[config.mk]
export PLATFORM = ihp-sg13g2
export DESIGN_NAME = mem_arbiter_flat
export DESIGN_NICKNAME = d
export VERILOG_FILES = /design/src/rtl/lc3b_types.sv /design/src/rtl/mem_arbiter_if.sv /design/src/rtl/arb_select.sv /design/src/rtl/mem_arbiter.sv /design/src/flat_wrapper.sv
export SDC_FILE = /design/constraint.sdc
export NUM_CORES = 1
export LEC_CHECK = 0
export BUFFER_PORTS_ARGS = -buffer_cell sg13g2_buf_4
export CORE_AREA = 22 22 219 222
export DETAILED_ROUTE_END_ITERATION = 7
export DIE_AREA = 0 0 241 244
export PLACE_DENSITY = 0.71
export SYNTH_ARGS = -nofsm -noshare
export SYNTH_HDL_FRONTEND = slang
export SYNTH_SLANG_ARGS = --single-unit
[constraint.sdc]
create_clock -name clk -period 1.15 [get_ports clk]
set_clock_uncertainty 0.15 [all_clocks]
set_input_delay 0.1725 -clock clk [delete_from_list [all_inputs] [get_ports clk]]
set_output_delay 0.1725 -clock clk [all_outputs]
set_load 0.05 [all_outputs]
[src/rtl/lc3b_types.sv]
// Shared LC-3b types: word and line widths, arbiter state encoding and grant bit positions.
package lc3b_types;

    typedef logic [15:0]  lc3b_word;
    typedef logic [127:0] lc3b_line;

    localparam int unsigned LINE_OFFSET_W = 4;

    // Bit positions inside the one-hot grant vector.
    localparam int unsigned GRANT_I = 0;
    localparam int unsigned GRANT_D = 1;

    typedef enum logic [1:0] {
        IDLE    = 2'd0,
        SERVE_I = 2'd1,
        SERVE_D = 2'd2
    } arb_state_t;

    function automatic lc3b_word line_align(input lc3b_word addr);
        return addr & ~lc3b_word'((1 << LINE_OFFSET_W) - 1);
    endfunction

endpackage

[src/rtl/mem_arbiter_if.sv]
// Requester and physical-memory bus of the memory arbiter; slave is the arbiter's view.
interface mem_arbiter_if;
    import lc3b_types::*;

    // Handshake: a requester raises read/write and holds it with a stable address
    // until its resp pulse; resp qualifies rdata for exactly that one cycle.
    // Physical memory sees a strobe held until its own one-cycle pmem_resp.
    logic     mem1_read;
    lc3b_word mem1_address;
    lc3b_line mem1_rdata;
    logic     mem1_resp;

    logic     mem2_read;
    logic     mem2_write;
    lc3b_word mem2_address;
    lc3b_line mem2_wdata;
    lc3b_line mem2_rdata;
    logic     mem2_resp;

    logic     pmem_read;
    logic     pmem_write;
    lc3b_word pmem_address;
    lc3b_line pmem_wdata;
    lc3b_line pmem_rdata;
    logic     pmem_resp;

    modport slave (
        input  mem1_read, mem1_address,
        output mem1_rdata, mem1_resp,
        input  mem2_read, mem2_write, mem2_address, mem2_wdata,
        output mem2_rdata, mem2_resp,
        output pmem_read, pmem_write, pmem_address, pmem_wdata,
        input  pmem_rdata, pmem_resp
    );

    modport master (
        output mem1_read, mem1_address,
        input  mem1_rdata, mem1_resp,
        output mem2_read, mem2_write, mem2_address, mem2_wdata,
        input  mem2_rdata, mem2_resp,
        input  pmem_read, pmem_write, pmem_address, pmem_wdata,
        output pmem_rdata, pmem_resp
    );

endinterface

[src/rtl/arb_select.sv]
// Grant policy for the memory arbiter: fixed data-side priority, or round-robin
// on ties when MEM_ARBITER_RR_EN is defined.
module arb_select
    import lc3b_types::*;
(
    input  logic       req_inst,
    input  logic       req_data,
`ifdef MEM_ARBITER_RR_EN
    input  logic       last_data,
`endif
    output logic [1:0] grant
);

    always_comb begin
        grant = 2'b00;
        if (req_inst && req_data) begin
`ifdef MEM_ARBITER_RR_EN
            // A tie goes to whichever side was not served last.
            grant[GRANT_I] = last_data;
            grant[GRANT_D] = ~last_data;
`else
            grant[GRANT_D] = 1'b1;
`endif
        end else if (req_data) begin
            grant[GRANT_D] = 1'b1;
        end else if (req_inst) begin
            grant[GRANT_I] = 1'b1;
        end
    end

endmodule

[src/rtl/mem_arbiter.sv]
// Sequential arbiter sharing one physical-memory port between instruction fetch (mem1)
// and the data stage (mem2). MEM_ARBITER_RR_EN selects round-robin tie breaking.
module mem_arbiter
    import lc3b_types::*;
(
    input  logic          clk,
    input  logic          reset_n,
    mem_arbiter_if.slave  bus,
    output arb_state_t    dbg_state
);

    arb_state_t state_q, state_d;
    lc3b_word   addr_q;
    lc3b_line   wdata_q;
    logic       write_q;
    logic [1:0] grant;

`ifdef MEM_ARBITER_RR_EN
    logic       last_data_q;
`endif

    arb_select u_select (
        .req_inst  (bus.mem1_read),
        .req_data  (bus.mem2_read | bus.mem2_write),
`ifdef MEM_ARBITER_RR_EN
        .last_data (last_data_q),
`endif
        .grant     (grant)
    );

    always_ff @(posedge clk or negedge reset_n) begin
        if (!reset_n) begin
            state_q <= IDLE;
        end else begin
            state_q <= state_d;
        end
    end

    // The winning request is captured once so that pmem sees stable values
    // even if the requester changes or drops its inputs mid-service.
    always_ff @(posedge clk or negedge reset_n) begin
        if (!reset_n) begin
            addr_q      <= '0;
            wdata_q     <= '0;
            write_q     <= 1'b0;
`ifdef MEM_ARBITER_RR_EN
            last_data_q <= 1'b0;
`endif
        end else if (state_q == IDLE && grant != 2'b00) begin
            if (grant[GRANT_D]) begin
                addr_q  <= line_align(bus.mem2_address);
                wdata_q <= bus.mem2_wdata;
                write_q <= bus.mem2_write;
            end else begin
                addr_q  <= line_align(bus.mem1_address);
                write_q <= 1'b0;
            end
`ifdef MEM_ARBITER_RR_EN
            last_data_q <= grant[GRANT_D];
`endif
        end
    end

    always_comb begin
        state_d        = state_q;
        bus.pmem_read  = 1'b0;
        bus.pmem_write = 1'b0;
        bus.mem1_resp  = 1'b0;
        bus.mem2_resp  = 1'b0;
        case (state_q)
            IDLE: begin
                if (grant[GRANT_D]) begin
                    state_d = SERVE_D;
                end else if (grant[GRANT_I]) begin
                    state_d = SERVE_I;
                end
            end
            SERVE_I: begin
                bus.pmem_read = 1'b1;
                if (bus.pmem_resp) begin
                    bus.mem1_resp = 1'b1;
                    state_d       = IDLE;
                end
            end
            SERVE_D: begin
                // Read and write together were latched as a write.
                bus.pmem_read  = ~write_q;
                bus.pmem_write = write_q;
                if (bus.pmem_resp) begin
                    bus.mem2_resp = 1'b1;
                    state_d       = IDLE;
                end
            end
            default: state_d = IDLE;
        endcase
    end

    assign bus.pmem_address = addr_q;
    assign bus.pmem_wdata   = wdata_q;
    assign bus.mem1_rdata   = bus.pmem_rdata;
    assign bus.mem2_rdata   = bus.pmem_rdata;
    assign dbg_state        = state_q;

endmodule

[src/flat_wrapper.sv]
// flat-port wrapper written by rule: the top's interface ports become plain ports
module mem_arbiter_flat import lc3b_types::*;
  (clk, reset_n, dbg_state, bus_mem1_read, bus_mem1_address, bus_mem1_rdata, bus_mem1_resp, bus_mem2_read, bus_mem2_write, bus_mem2_address, bus_mem2_wdata, bus_mem2_rdata, bus_mem2_resp, bus_pmem_read, bus_pmem_write, bus_pmem_address, bus_pmem_wdata, bus_pmem_rdata, bus_pmem_resp);
  mem_arbiter_if bus_i ();
  input  logic clk;
  input  logic reset_n;
  output arb_state_t dbg_state;
  input wire logic [$bits(bus_i.mem1_read)-1:0] bus_mem1_read;
  input wire logic [$bits(bus_i.mem1_address)-1:0] bus_mem1_address;
  output wire logic [$bits(bus_i.mem1_rdata)-1:0] bus_mem1_rdata;
  output wire logic [$bits(bus_i.mem1_resp)-1:0] bus_mem1_resp;
  input wire logic [$bits(bus_i.mem2_read)-1:0] bus_mem2_read;
  input wire logic [$bits(bus_i.mem2_write)-1:0] bus_mem2_write;
  input wire logic [$bits(bus_i.mem2_address)-1:0] bus_mem2_address;
  input wire logic [$bits(bus_i.mem2_wdata)-1:0] bus_mem2_wdata;
  output wire logic [$bits(bus_i.mem2_rdata)-1:0] bus_mem2_rdata;
  output wire logic [$bits(bus_i.mem2_resp)-1:0] bus_mem2_resp;
  output wire logic [$bits(bus_i.pmem_read)-1:0] bus_pmem_read;
  output wire logic [$bits(bus_i.pmem_write)-1:0] bus_pmem_write;
  output wire logic [$bits(bus_i.pmem_address)-1:0] bus_pmem_address;
  output wire logic [$bits(bus_i.pmem_wdata)-1:0] bus_pmem_wdata;
  input wire logic [$bits(bus_i.pmem_rdata)-1:0] bus_pmem_rdata;
  input wire logic [$bits(bus_i.pmem_resp)-1:0] bus_pmem_resp;
  assign bus_i.mem1_read = bus_mem1_read;
  assign bus_i.mem1_address = bus_mem1_address;
  assign bus_mem1_rdata = bus_i.mem1_rdata;
  assign bus_mem1_resp = bus_i.mem1_resp;
  assign bus_i.mem2_read = bus_mem2_read;
  assign bus_i.mem2_write = bus_mem2_write;
  assign bus_i.mem2_address = bus_mem2_address;
  assign bus_i.mem2_wdata = bus_mem2_wdata;
  assign bus_mem2_rdata = bus_i.mem2_rdata;
  assign bus_mem2_resp = bus_i.mem2_resp;
  assign bus_pmem_read = bus_i.pmem_read;
  assign bus_pmem_write = bus_i.pmem_write;
  assign bus_pmem_address = bus_i.pmem_address;
  assign bus_pmem_wdata = bus_i.pmem_wdata;
  assign bus_i.pmem_rdata = bus_pmem_rdata;
  assign bus_i.pmem_resp = bus_pmem_resp;
  mem_arbiter u_core (.clk(clk), .reset_n(reset_n), .bus(bus_i), .dbg_state(dbg_state));
endmodule
==> results of run 1 <==
## layout make-up
class | count | area [µm²] | area share
Inverter | 2 | 10.9 | 0.000550
Timing Repair Buffer | 539 | 8210 | 0.415
Clock inverter | 15 | 81.6 | 0.00413
Tie cell | 4 | 29.0 | 0.00147
Multi-Input combinational cell | 171 | 2940 | 0.149
Sequential cell | 143 | 7010 | 0.354
Clock buffer | 49 | 1500 | 0.0760
## layout by cell type, fill, tap and decap left out, types with 4 or more instances in the layout
master         Yosys  final
dfrbpq_1         143    141
buf_2              1     13
mux2_1           152    152
buf_16             0     26
buf_1            261     38
dlygate4sd3_1      0    157
buf_8             11     48
tielo              1      4
nor2_2             0      4
inv_1              2     17
buf_4              4    306
## path summary, 6_finish.rpt
| path | slack (ps) | from | endpoint | cells past startpoint |
|---|---|---|---|---|
| min in group asynchronous | 10 | reset_n | u_core.write_q | 2 |
| hold / removal | -30 | bus_mem1_address[7] | u_core.bus.pmem_address[7] | 3 |
| setup / recovery | -170 | u_core.dbg_state[0] | bus_pmem_read | 4 |
| setup reg to reg | -30 | u_core.dbg_state[0] | u_core.bus.pmem_wdata[15] | 7 |
| hold reg to reg | 170 | u_core.bus.pmem_wdata[70] | u_core.bus.pmem_wdata[70] | 1 |
| max in group asynchronous | 130 | reset_n | u_core.bus.pmem_wdata[1] | 4 |
## critical path, stage by stage, from the launching register on
cell	delay (ps)
dfrbpq_2	190
buf_8	80
nand2b_2	110
o21ai_1	110
buf_4	160
## stage by stage
stage | cell area (µm²) | setup WS (ps) | total power, mW | setup TNS, ps
2_1_floorplan | 12200 | -11.2 | 13.8 | -100
3_3_place_gp | 15300 | -39.6 | 15.8 | -2450
6_report | 19800 | -172 | 22.5 | -1150
4_1_cts | 19500 | -178 | 22.3 | -641
5_1_grt | 19800 | -233 | 23.2 | -3760
3_5_place_dp | 15300 | -55.6 | 15.9 | -3620
## kinds of logic after synthesis
| kind of cell | count (synthesis) | synth area share |
|---|---|---|
| buffers and inverters | 279 | 0.183 |
| AND/OR/NAND/NOR | 14 | 0.00910 |
| other | 1 | 0.000597 |
| multiplexers | 152 | 0.227 |
| flip-flops | 143 | 0.576 |
| AO/OA/AOI/OAI | 5 | 0.00417 |
## layer usage
layer   vias up  wire length, µm
Metal3      240            18400
Metal1     2463                -
Metal4        2             1920
Metal2     2662            22500
Metal5        -                0
## registers in the layout, indices dropped and copies added (netlist names)
| register | cells |
|---|---|
| u_core.dbg_state | 2 |
| u_core.bus.pmem_wdata | 128 |
| u_core.bus.pmem_address | 12 |
| u_core.write_q | 1 |
## repair_timing
| item | 4_1_cts | 5_1_grt |
|---|---|---|
| resized for setup | 11 | 16 |
| setup buffers | 6 | 7 |
| endpoints found under the setup margin | 6 | 133 |
| endpoints found under the hold margin | 143 | 11 |
| pin swaps | 2 | 3 |
| hold buffers | 153 | 6 |
## power by group
group | switching [mW] | internal [mW]
sequential | 0.631 | 8.64
clock | 1.89 | 4.16
combinational | 3.96 | 3.24
total | 6.48 | 16.0
==> metrics.yaml, run 1 <==
syn_area_mm2: 0.0122
cts.reportedPaths.clkPinSlew_ps: 30
postSynthAreaPerCell_um2: 20.5
cts_made_buffers: 49
synthTopCellsByCount: "261 x buf_1, 152 x mux2_1, 143 x dfrbpq_1"
startpoint_type: "register"
synth_cells: 594
place_congestion: 0.611
setup_viol: 56
finalHoldViolCount: 1
io_buffer_count: 303
area_delta_synth_final_pct: 62.6
synthFlopType: "dfrbpq_1"
grt_max_degree: 17
initial_core_util: 0.314
cts-root-buf: "buf_8"
wl_per_cell_um: 46.4
cts.htree.levels: 5
antenna_cells: 0
ys_seq_area_frac: 0.576
leakagePower_nw: 1450
ios: 700
detailed_place_hpwl_um: 29900
critical_path_class: "reg2out"
nWellTaps: 0
min_path_type: "in2reg"
nNetsFinal: 1204
fmax_ghz: 0.757
max_slew_margin: 0.902
final-max-slew-violation-count: 0
wl_um: 42800
ys_warn_count: 1
endpoint_kind: "output port"
drtIter0Drc: 299
arrival_ps: 1000
vias: 5367
maxCapViolCount: 0
via_per_inst: 5.81
status: "complete, but fails checks"
stdcell_count: 923
rsz0062_at_grt: "true"
fin_crit_ps: 1320
yosysMostFrequentCell: "buf_1"
yosysTopAreaCellShare: 0.576
antenna_found_initial: 0
die_area_mm2: 0.0588
ys_ff_latch: 143
busiest_layer: "Metal2"
placed_cells: 690
tightest_slew_ps: 245
clock_path_buffers: 3
yosysUniqueCellTypes: 17
synth_largest_area_cell: "dfrbpq_1"
postLayoutCoreUtil: 0.511
grtUsagemetal3: 0.140
grt_use_metal2: 0.223
violations: "hold timing, fanout limit, setup timing"
drcViolationCount: 0
clock_sinks: 143
die_y_um: 244
grt_usage: 0.0910
ir_worst_vdd_uv: 19100
crit_fanout: 4
worst_slack_ps: -172
worst_hold_slack_ps: -26.1
drive_gt1_frac: 0.434
grt_util_metal4: 0.0124
drv_fanout: 1
insertion_delay_ps: 360
grt-ovfl-total: 0
fillCellCount: 1892
grt_pass1_vias: 5876
powerDensity_mw_per_mm2: 1140
grt_pass1_wl_um: 56700
dieWidth_um: 241
cts_tree: "done"
cp.required_ps: 830
rows: 52
firstDrtPassIters: 4
fp.coreArea_mm2: 0.0387
antenna_left: 0
finalCritPeriodShare: 1.15
synthTopCellsByArea: "dfrbpq_1 58%, mux2_1 23%, buf_1 16%"
No activity file was read; power rests on OpenSTA's default activity.
==> run 2, diff against run 1 <==
Clock period 1.15 ns to 1.1 ns, I/O delays scaled along.
==> run 2 against run 1 <==
Effect of this change:
- count of clock-buffer cells in the layout unchanged
- sequential power increased by 6.5%
- largest cell class unchanged
- routed wire length increased by 3.7%
- first-iteration DRC count increased by 22%
- the flow finishes with violations (fanout limit, setup timing)
- combinational power increased by 15%
- final cell count increased by 0.33%
==> metrics.yaml, run 2 (synthesized netlist as in run 1, its figures left out) <==
rows: 52  # unchanged
cts.htree.levels: 5  # unchanged
power_frac_clock: 0.259  # -0.010
comb_power_share: 0.339  # +0.019
clock_path_buffers: 3  # unchanged
place_congestion: 0.597  # -2.4%
die_y_um: 244  # unchanged
reg2regPathDepth: 8  # +1
p_sw_frac: 0.284  # -0.00381
postLayoutCoreUtil: 0.532  # +0.0204
cts_tree: "done"
max_slew_margin: 0.917  # +0.0144
grt_max_degree: 17  # unchanged
wl_metal2_um: 23900  # +6.1%
crit_family: "buffers and inverters"
worst_slack_ps: -230  # -58.2 ps
endpoint_kind: "output port"
initial_core_util: 0.314  # unchanged
nWellTaps: 0  # unchanged
wl_um: 44400  # +3.7%
ios: 700  # unchanged
crit_buf_inv: 3  # +1
grt_pass1_vias: 5901  # +0.43%
timing.setup.tns_ps: -3660  # -2510 ps
power_frac_seq: 0.403  # -0.008
fp.coreArea_mm2: 0.0387  # unchanged
grt-ovfl-total: 0  # unchanged
grt_pass1_wl_um: 57500  # +1.5%
worst_path_max_delay_cell: "dfrbpq_2"
insertion_delay_ps: 360  # about the same
min_path_type: "in2reg"
internal-power_mw: 17.5  # +9.4%
drtIter0Drc: 365  # +22%
cp.required_ps: 780  # -50 ps
antenna_found_initial: 0  # unchanged
fin_crit_ps: 1330
largest_reg_flops: 128  # unchanged
wl_metal3_um: 18300  # -0.40%
area_delta_synth_final_pct: 69.2
final-max-slew-violation-count: 0  # unchanged
whs_path_depth: 5  # +2
io_buffer_count: 303  # unchanged
dieWidth_um: 241  # unchanged
maxCapViolCount: 0  # unchanged
violations: "fanout limit, setup timing"
tightest_slew_ps: 209  # -36.0 ps
ir_worst_vdd_uv: 25000  # +31%
rsz0062_at_grt: "true"
cts-root-buf: "buf_8"
status: "complete, but fails checks"
finalCritPeriodShare: 1.21
wl_per_cell_um: 48.0  # +3.4%
cts.reportedPaths.clkPinSlew_ps: 30  # about the same
crit_fanout: 3  # -1
switchingPower_mw: 6.96  # +7.4%
mostFrequentLayoutCells: "239 x buf_4, 157 x dlygate4sd3_1, 152 x mux2_1"
slowest_delay_ps: 190  # about the same
drive_gt1_frac: 0.469  # +0.0342
antenna_cells: 0  # unchanged
powerDensity_mw_per_mm2: 1190  # +4.6%
clock_sinks: 143  # unchanged
firstDrtPassIters: 4  # unchanged
r2r_slack_ps: -120  # -90 ps
dr_wl_metal4_um: 2220  # +15%
vias: 5369  # +0.037%
final_common_cell: "buf_4"
finalHoldViolCount: 0  # -1
cts_made_buffers: 49  # unchanged
via_per_inst: 5.80  # -0.29%
worst_r2r_endpoint: "u_core.bus.pmem_wdata[46]"
grt_usage: 0.0923  # +0.00135
critical_path_class: "reg2out"
startpoint_type: "register"
r2r-start: "u_core.dbg_state[0]"
worstHoldStart: "bus_mem2_write"
drcViolationCount: 0  # unchanged
arrival_ps: 1010  # about the same
crit_chain: "buf_8 -> buf_1 -> nand2b_1 -> o21ai_1 -> buf_4"
fmax_ghz: 0.752
hold_end: "u_core.dbg_state[1]"
leakagePower_nw: 1440  # -1.1%
setup_viol: 65  # +16%
detailed_place_hpwl_um: 30500  # +1.9%
die_area_mm2: 0.0588  # unchanged
antenna_left: 0  # unchanged
nNetsFinal: 1207  # +0.25%
drv_fanout: 1  # unchanged
run 2: changes by cell type in the layout (fill, tap and decap cells not counted), sizes merged:
cell  previous run  this run
buf            431       434
run 2: how the worst max path moves through the flow:
stage	start	to	slack, ps	cells after the start
floorplan	bus_mem2_read	u_core.bus.pmem_address[10]	-50	5
global placement	bus_mem2_read	u_core.bus.pmem_wdata[9]	-60	7
detailed placement	bus_mem2_read	u_core.bus.pmem_wdata[1]	-90	7
CTS	u_core.dbg_state[0]	bus_pmem_read	-240	4
global route	u_core.dbg_state[0]	bus_pmem_read	-300	5
finish	u_core.dbg_state[0]	bus_pmem_read	-230	5
run 2: cell type report:
type                            count  area (µm²)
Fill cell                        1808       18100
Timing Repair Buffer              542        8960
Sequential cell                   143        7050
Multi-Input combinational cell    171        2940
Clock buffer                       49        1500
Clock inverter                     15        81.6
Tie cell                            4        29.0
Inverter                            2        10.9
run 2: worst min-delay path, delay by kind of cell:
kind / cells / cell delay (ps)
buffers and inverters: 2 / 160
AOI/OAI and AO/OA: 1 / 100
and+or+nand+nor: 2 / 170
run 2: power groups by stage:
stage / sequential, mW / combinational, mW / clock, mW
global placement: 9.60 / 6.88 / 0
detailed placement: 9.64 / 6.89 / 0
CTS: 9.61 / 7.33 / 6.29
global route: 9.98 / 8.57 / 6.64
floorplan: 12.1 / 2.40 / 0
finish: 9.87 / 8.30 / 6.34
run 2: timing repair:
| action | CTS | global route |
|---|---|---|
| resized for setup | 11 | 117 |
| setup endpoints to repair | 10 | 196 |
| pin swaps | 1 | 3 |
| hold buffers | 153 | 4 |
| hold endpoints to repair | 155 | 4 |
| setup buffers | 4 | 9 |
run 2: metrics by stage:
stage               cells  power [mW]  cell area, µm²  setup slack [ps]  hold WS (ps)
CTS                   914        23.2           19500              -235         -36.0
floorplan             597        14.5           12200             -53.7           112
global placement      693        16.5           15300             -56.5           162
detailed placement    693        16.5           15300             -90.8           162
finish                926        24.5           20600              -230           106
global route          926        25.2           20600              -296           129
run 2: routing by layer:
metal,share of wire,track usage
Metal3,0.41,0.139
Metal5,0.000068,0
Metal4,0.050,0.0148
Metal2,0.54,0.227
==> run 3, diff against run 2 <==
==> constraint.sdc (replaced) <==
create_clock -name clk -period 1.1 [get_ports clk]
set_clock_uncertainty 0.15 [all_clocks]
set_input_delay 0.055 -clock clk [delete_from_list [all_inputs] [get_ports clk]]
set_output_delay 0.055 -clock clk [all_outputs]
set_load 0.05 [all_outputs]
==> run 3 against run 2 <==
Effect of this change:
- register-to-register slack got worse by 20 ps
- the run still ends with fanout limit, setup timing unresolved
- final cell count rose by 14%
- count of clock-buffer cells in the layout did not move
- fmax rose by 6.2%
==> metrics.yaml, run 3 (synthesized netlist as in run 1, its figures left out) <==
endpoint_kind: "output port"
drive_gt1_frac: 0.387  # -0.0822
crit_top_cell: "buf_8"
fillCellCount: 1729  # -4.4%
ios: 700  # unchanged
final_common_cell: "buf_4"
power_frac_clock: 0.254  # -0.005
wl_per_cell_um: 48.3  # +0.72%
via_per_inst: 5.60  # -3.4%
firstDrtPassIters: 4  # unchanged
hold_end: "u_core.bus.pmem_wdata[101]"
r2r_slack_ps: -140  # -20 ps
io_buffer_count: 303  # unchanged
leakagePower_nw: 1360  # -5.5%
finalCritPeriodShare: 1.14  # -0.0704
rsz0062_at_grt: "true"
setup_viol: 103  # +58%
finalHoldViolCount: 0  # unchanged
cp.depth: 5  # unchanged
final-max-slew-violation-count: 0  # unchanged
nWellTaps: 0  # unchanged
place_congestion: 0.604  # +1.1%
max_slew_margin: 0.802  # -0.115
crit_family: "buffers and inverters"
cts_made_buffers: 49  # unchanged
regArea_mm2: 0.00701  # -0.57%
clock_path_buffers: 3  # unchanged
p_sw_frac: 0.312  # +0.0277
grt_usage: 0.0908  # -0.00155
power_frac_seq: 0.389  # -0.014
status: "complete, but fails checks"
grt_pass1_vias: 5839  # -1.1%
crit_buf_inv: 3  # unchanged
drcViolationCount: 0  # unchanged
stdcell_area_mm2: 0.0222  # +8.0%
wl_um: 50900  # +15%
worst_path_max_delay_cell: "dfrbpq_2"
ir_worst_vdd_uv: 11500  # -54%
postLayoutCoreUtil: 0.575  # +0.0428
mostFrequentLayoutCells: "300 x buf_4, 285 x dlygate4sd3_1, 152 x mux2_1"
cts_tree: "done"
fmax_ghz: 0.798  # +6.2%
fp.coreArea_mm2: 0.0387  # unchanged
switchingPower_mw: 7.78  # +12%
grt_max_degree: 17  # unchanged
largest_reg_flops: 128  # unchanged
cts.reportedPaths.clkPinSlew_ps: 30  # about the same
antenna_left: 0  # unchanged
multi_input_area_mm2: 0.00294  # unchanged
arrival_ps: 1050  # +40 ps
fin_crit_ps: 1250  # -77.5 ps
violations: "fanout limit, setup timing"
die_area_mm2: 0.0588  # unchanged
crit_fanout: 3  # unchanged
r2r-start: "u_core.dbg_state[0]"
detailed_place_hpwl_um: 29700  # -2.5%
cp.required_ps: 890  # +110 ps
placedInstanceArea_mm2: 0.0151  # -1.4%
cts-root-buf: "buf_8"
min_path_type: "in2reg"
whs_path_depth: 5  # unchanged
dieWidth_um: 241  # unchanged
drv_fanout: 1  # unchanged
crit_chain: "buf_8 -> nand2b_2 -> buf_2 -> nor2_2 -> buf_8"
powerDensity_mw_per_mm2: 1120  # -5.7%
worst_slack_ps: -152  # +77.5 ps
grt-ovfl-total: 0  # unchanged
antenna_found_initial: 0  # unchanged
insertion_delay_ps: 360  # about the same
worst_r2r_endpoint: "u_core.bus.pmem_wdata[46]"
area_delta_synth_final_pct: 82.8
grt_pass1_wl_um: 56400  # -2.0%
vias: 5897  # +9.8%
internal-power_mw: 17.2  # -2.1%
die_y_um: 244  # unchanged
initial_core_util: 0.314  # unchanged
drtIter0Drc: 344  # -5.8%
maxCapViolCount: 0  # unchanged
startpoint_type: "register"
rows: 52  # unchanged
nNetsFinal: 1334  # +11%
antenna_cells: 0  # unchanged
comb_power_share: 0.358  # +0.019
tightest_slew_ps: 497  # +288 ps
reg2regPathDepth: 8  # unchanged
slowest_delay_ps: 190  # about the same
worstHoldStart: "bus_mem2_read"
cts.htree.levels: 5  # unchanged
clock_sinks: 143  # unchanged
critical_path_class: "reg2out"
==> run 3: cell count changes in the layout (fill, tap and decap cells not counted) <==
cell,previous run,this run
buf_8,117,45
buf_2,20,17
dfrbpq_1,119,141
buf_4,239,300
dlygate4sd2_1,0,1
buf_16,28,37
dlygate4sd3_1,157,285
buf_1,30,33
dfrbpq_2,24,2
==> run 3: worst max-delay path by stage <==
stage | startpoint | to | slack, ps
floorplan | u_core.dbg_state[0] | u_core.bus.pmem_wdata[77] | -4
global placement | u_core.dbg_state[0] | u_core.bus.pmem_wdata[92] | -2
detailed placement | u_core.dbg_state[0] | u_core.bus.pmem_wdata[92] | -7
CTS | u_core.dbg_state[0] | bus_pmem_read | -120
global route | u_core.dbg_state[0] | bus_mem2_resp | -200
finish | u_core.dbg_state[0] | bus_mem2_resp | -150
==> run 3: final cells by class <==
class,count,share of cell area
clock buffer,49,0.0677
clock inverter,15,0.00367
inverter,2,0.000490
multi-input combinational,171,0.132
sequential,143,0.315
tie,4,0.00131
timing repair buffer,669,0.479
==> run 3: stage by stage <==
step	hold slack [ps]	std cells	total power [mW]	worst slack [ps]	setup TNS, ps
6_report	72.7	1053	25.0	-152	-2480
5_1_grt	75.9	1053	25.7	-200	-8560
4_1_cts	-202	903	23.2	-120	-460
3_5_place_dp	-39.7	683	16.4	-7.36	-42.4
3_3_place_gp	-39.7	683	16.4	-2.25	-6.26
2_1_floorplan	2.01	597	14.5	-3.78	-75.6
==> run 3: repair_timing <==
item	in CTS	in global routing
pin swaps	1	4
setup buffers	5	17
setup endpoints to repair	28	110
gates cloned	0	0
hold endpoints to repair	435	258
gates resized for setup	13	55
hold buffers	151	136
==> run 3: power groups by stage <==
stage,Combinational [mW],Clock [mW],Sequential (mW)
after floorplan,2.40,0,12.1
after global placement,6.77,0,9.62
after detailed placement,6.77,0,9.66
after CTS,7.26,6.30,9.64
after global routing,9.20,6.64,9.83
final,8.92,6.33,9.70
==> run 3: worst min-delay path, delay by kind of cell <==
kind,cells,cell delay [ps]
buffers and inverters,2,180
and+or+nand+nor,2,180
muxes,1,100
==> run 3: layer usage <==
layer   global-route usage  wire length (µm)
Metal5                   0                 6
Metal3               0.139             22700
Metal4              0.0205              1950
Metal2               0.215             26300
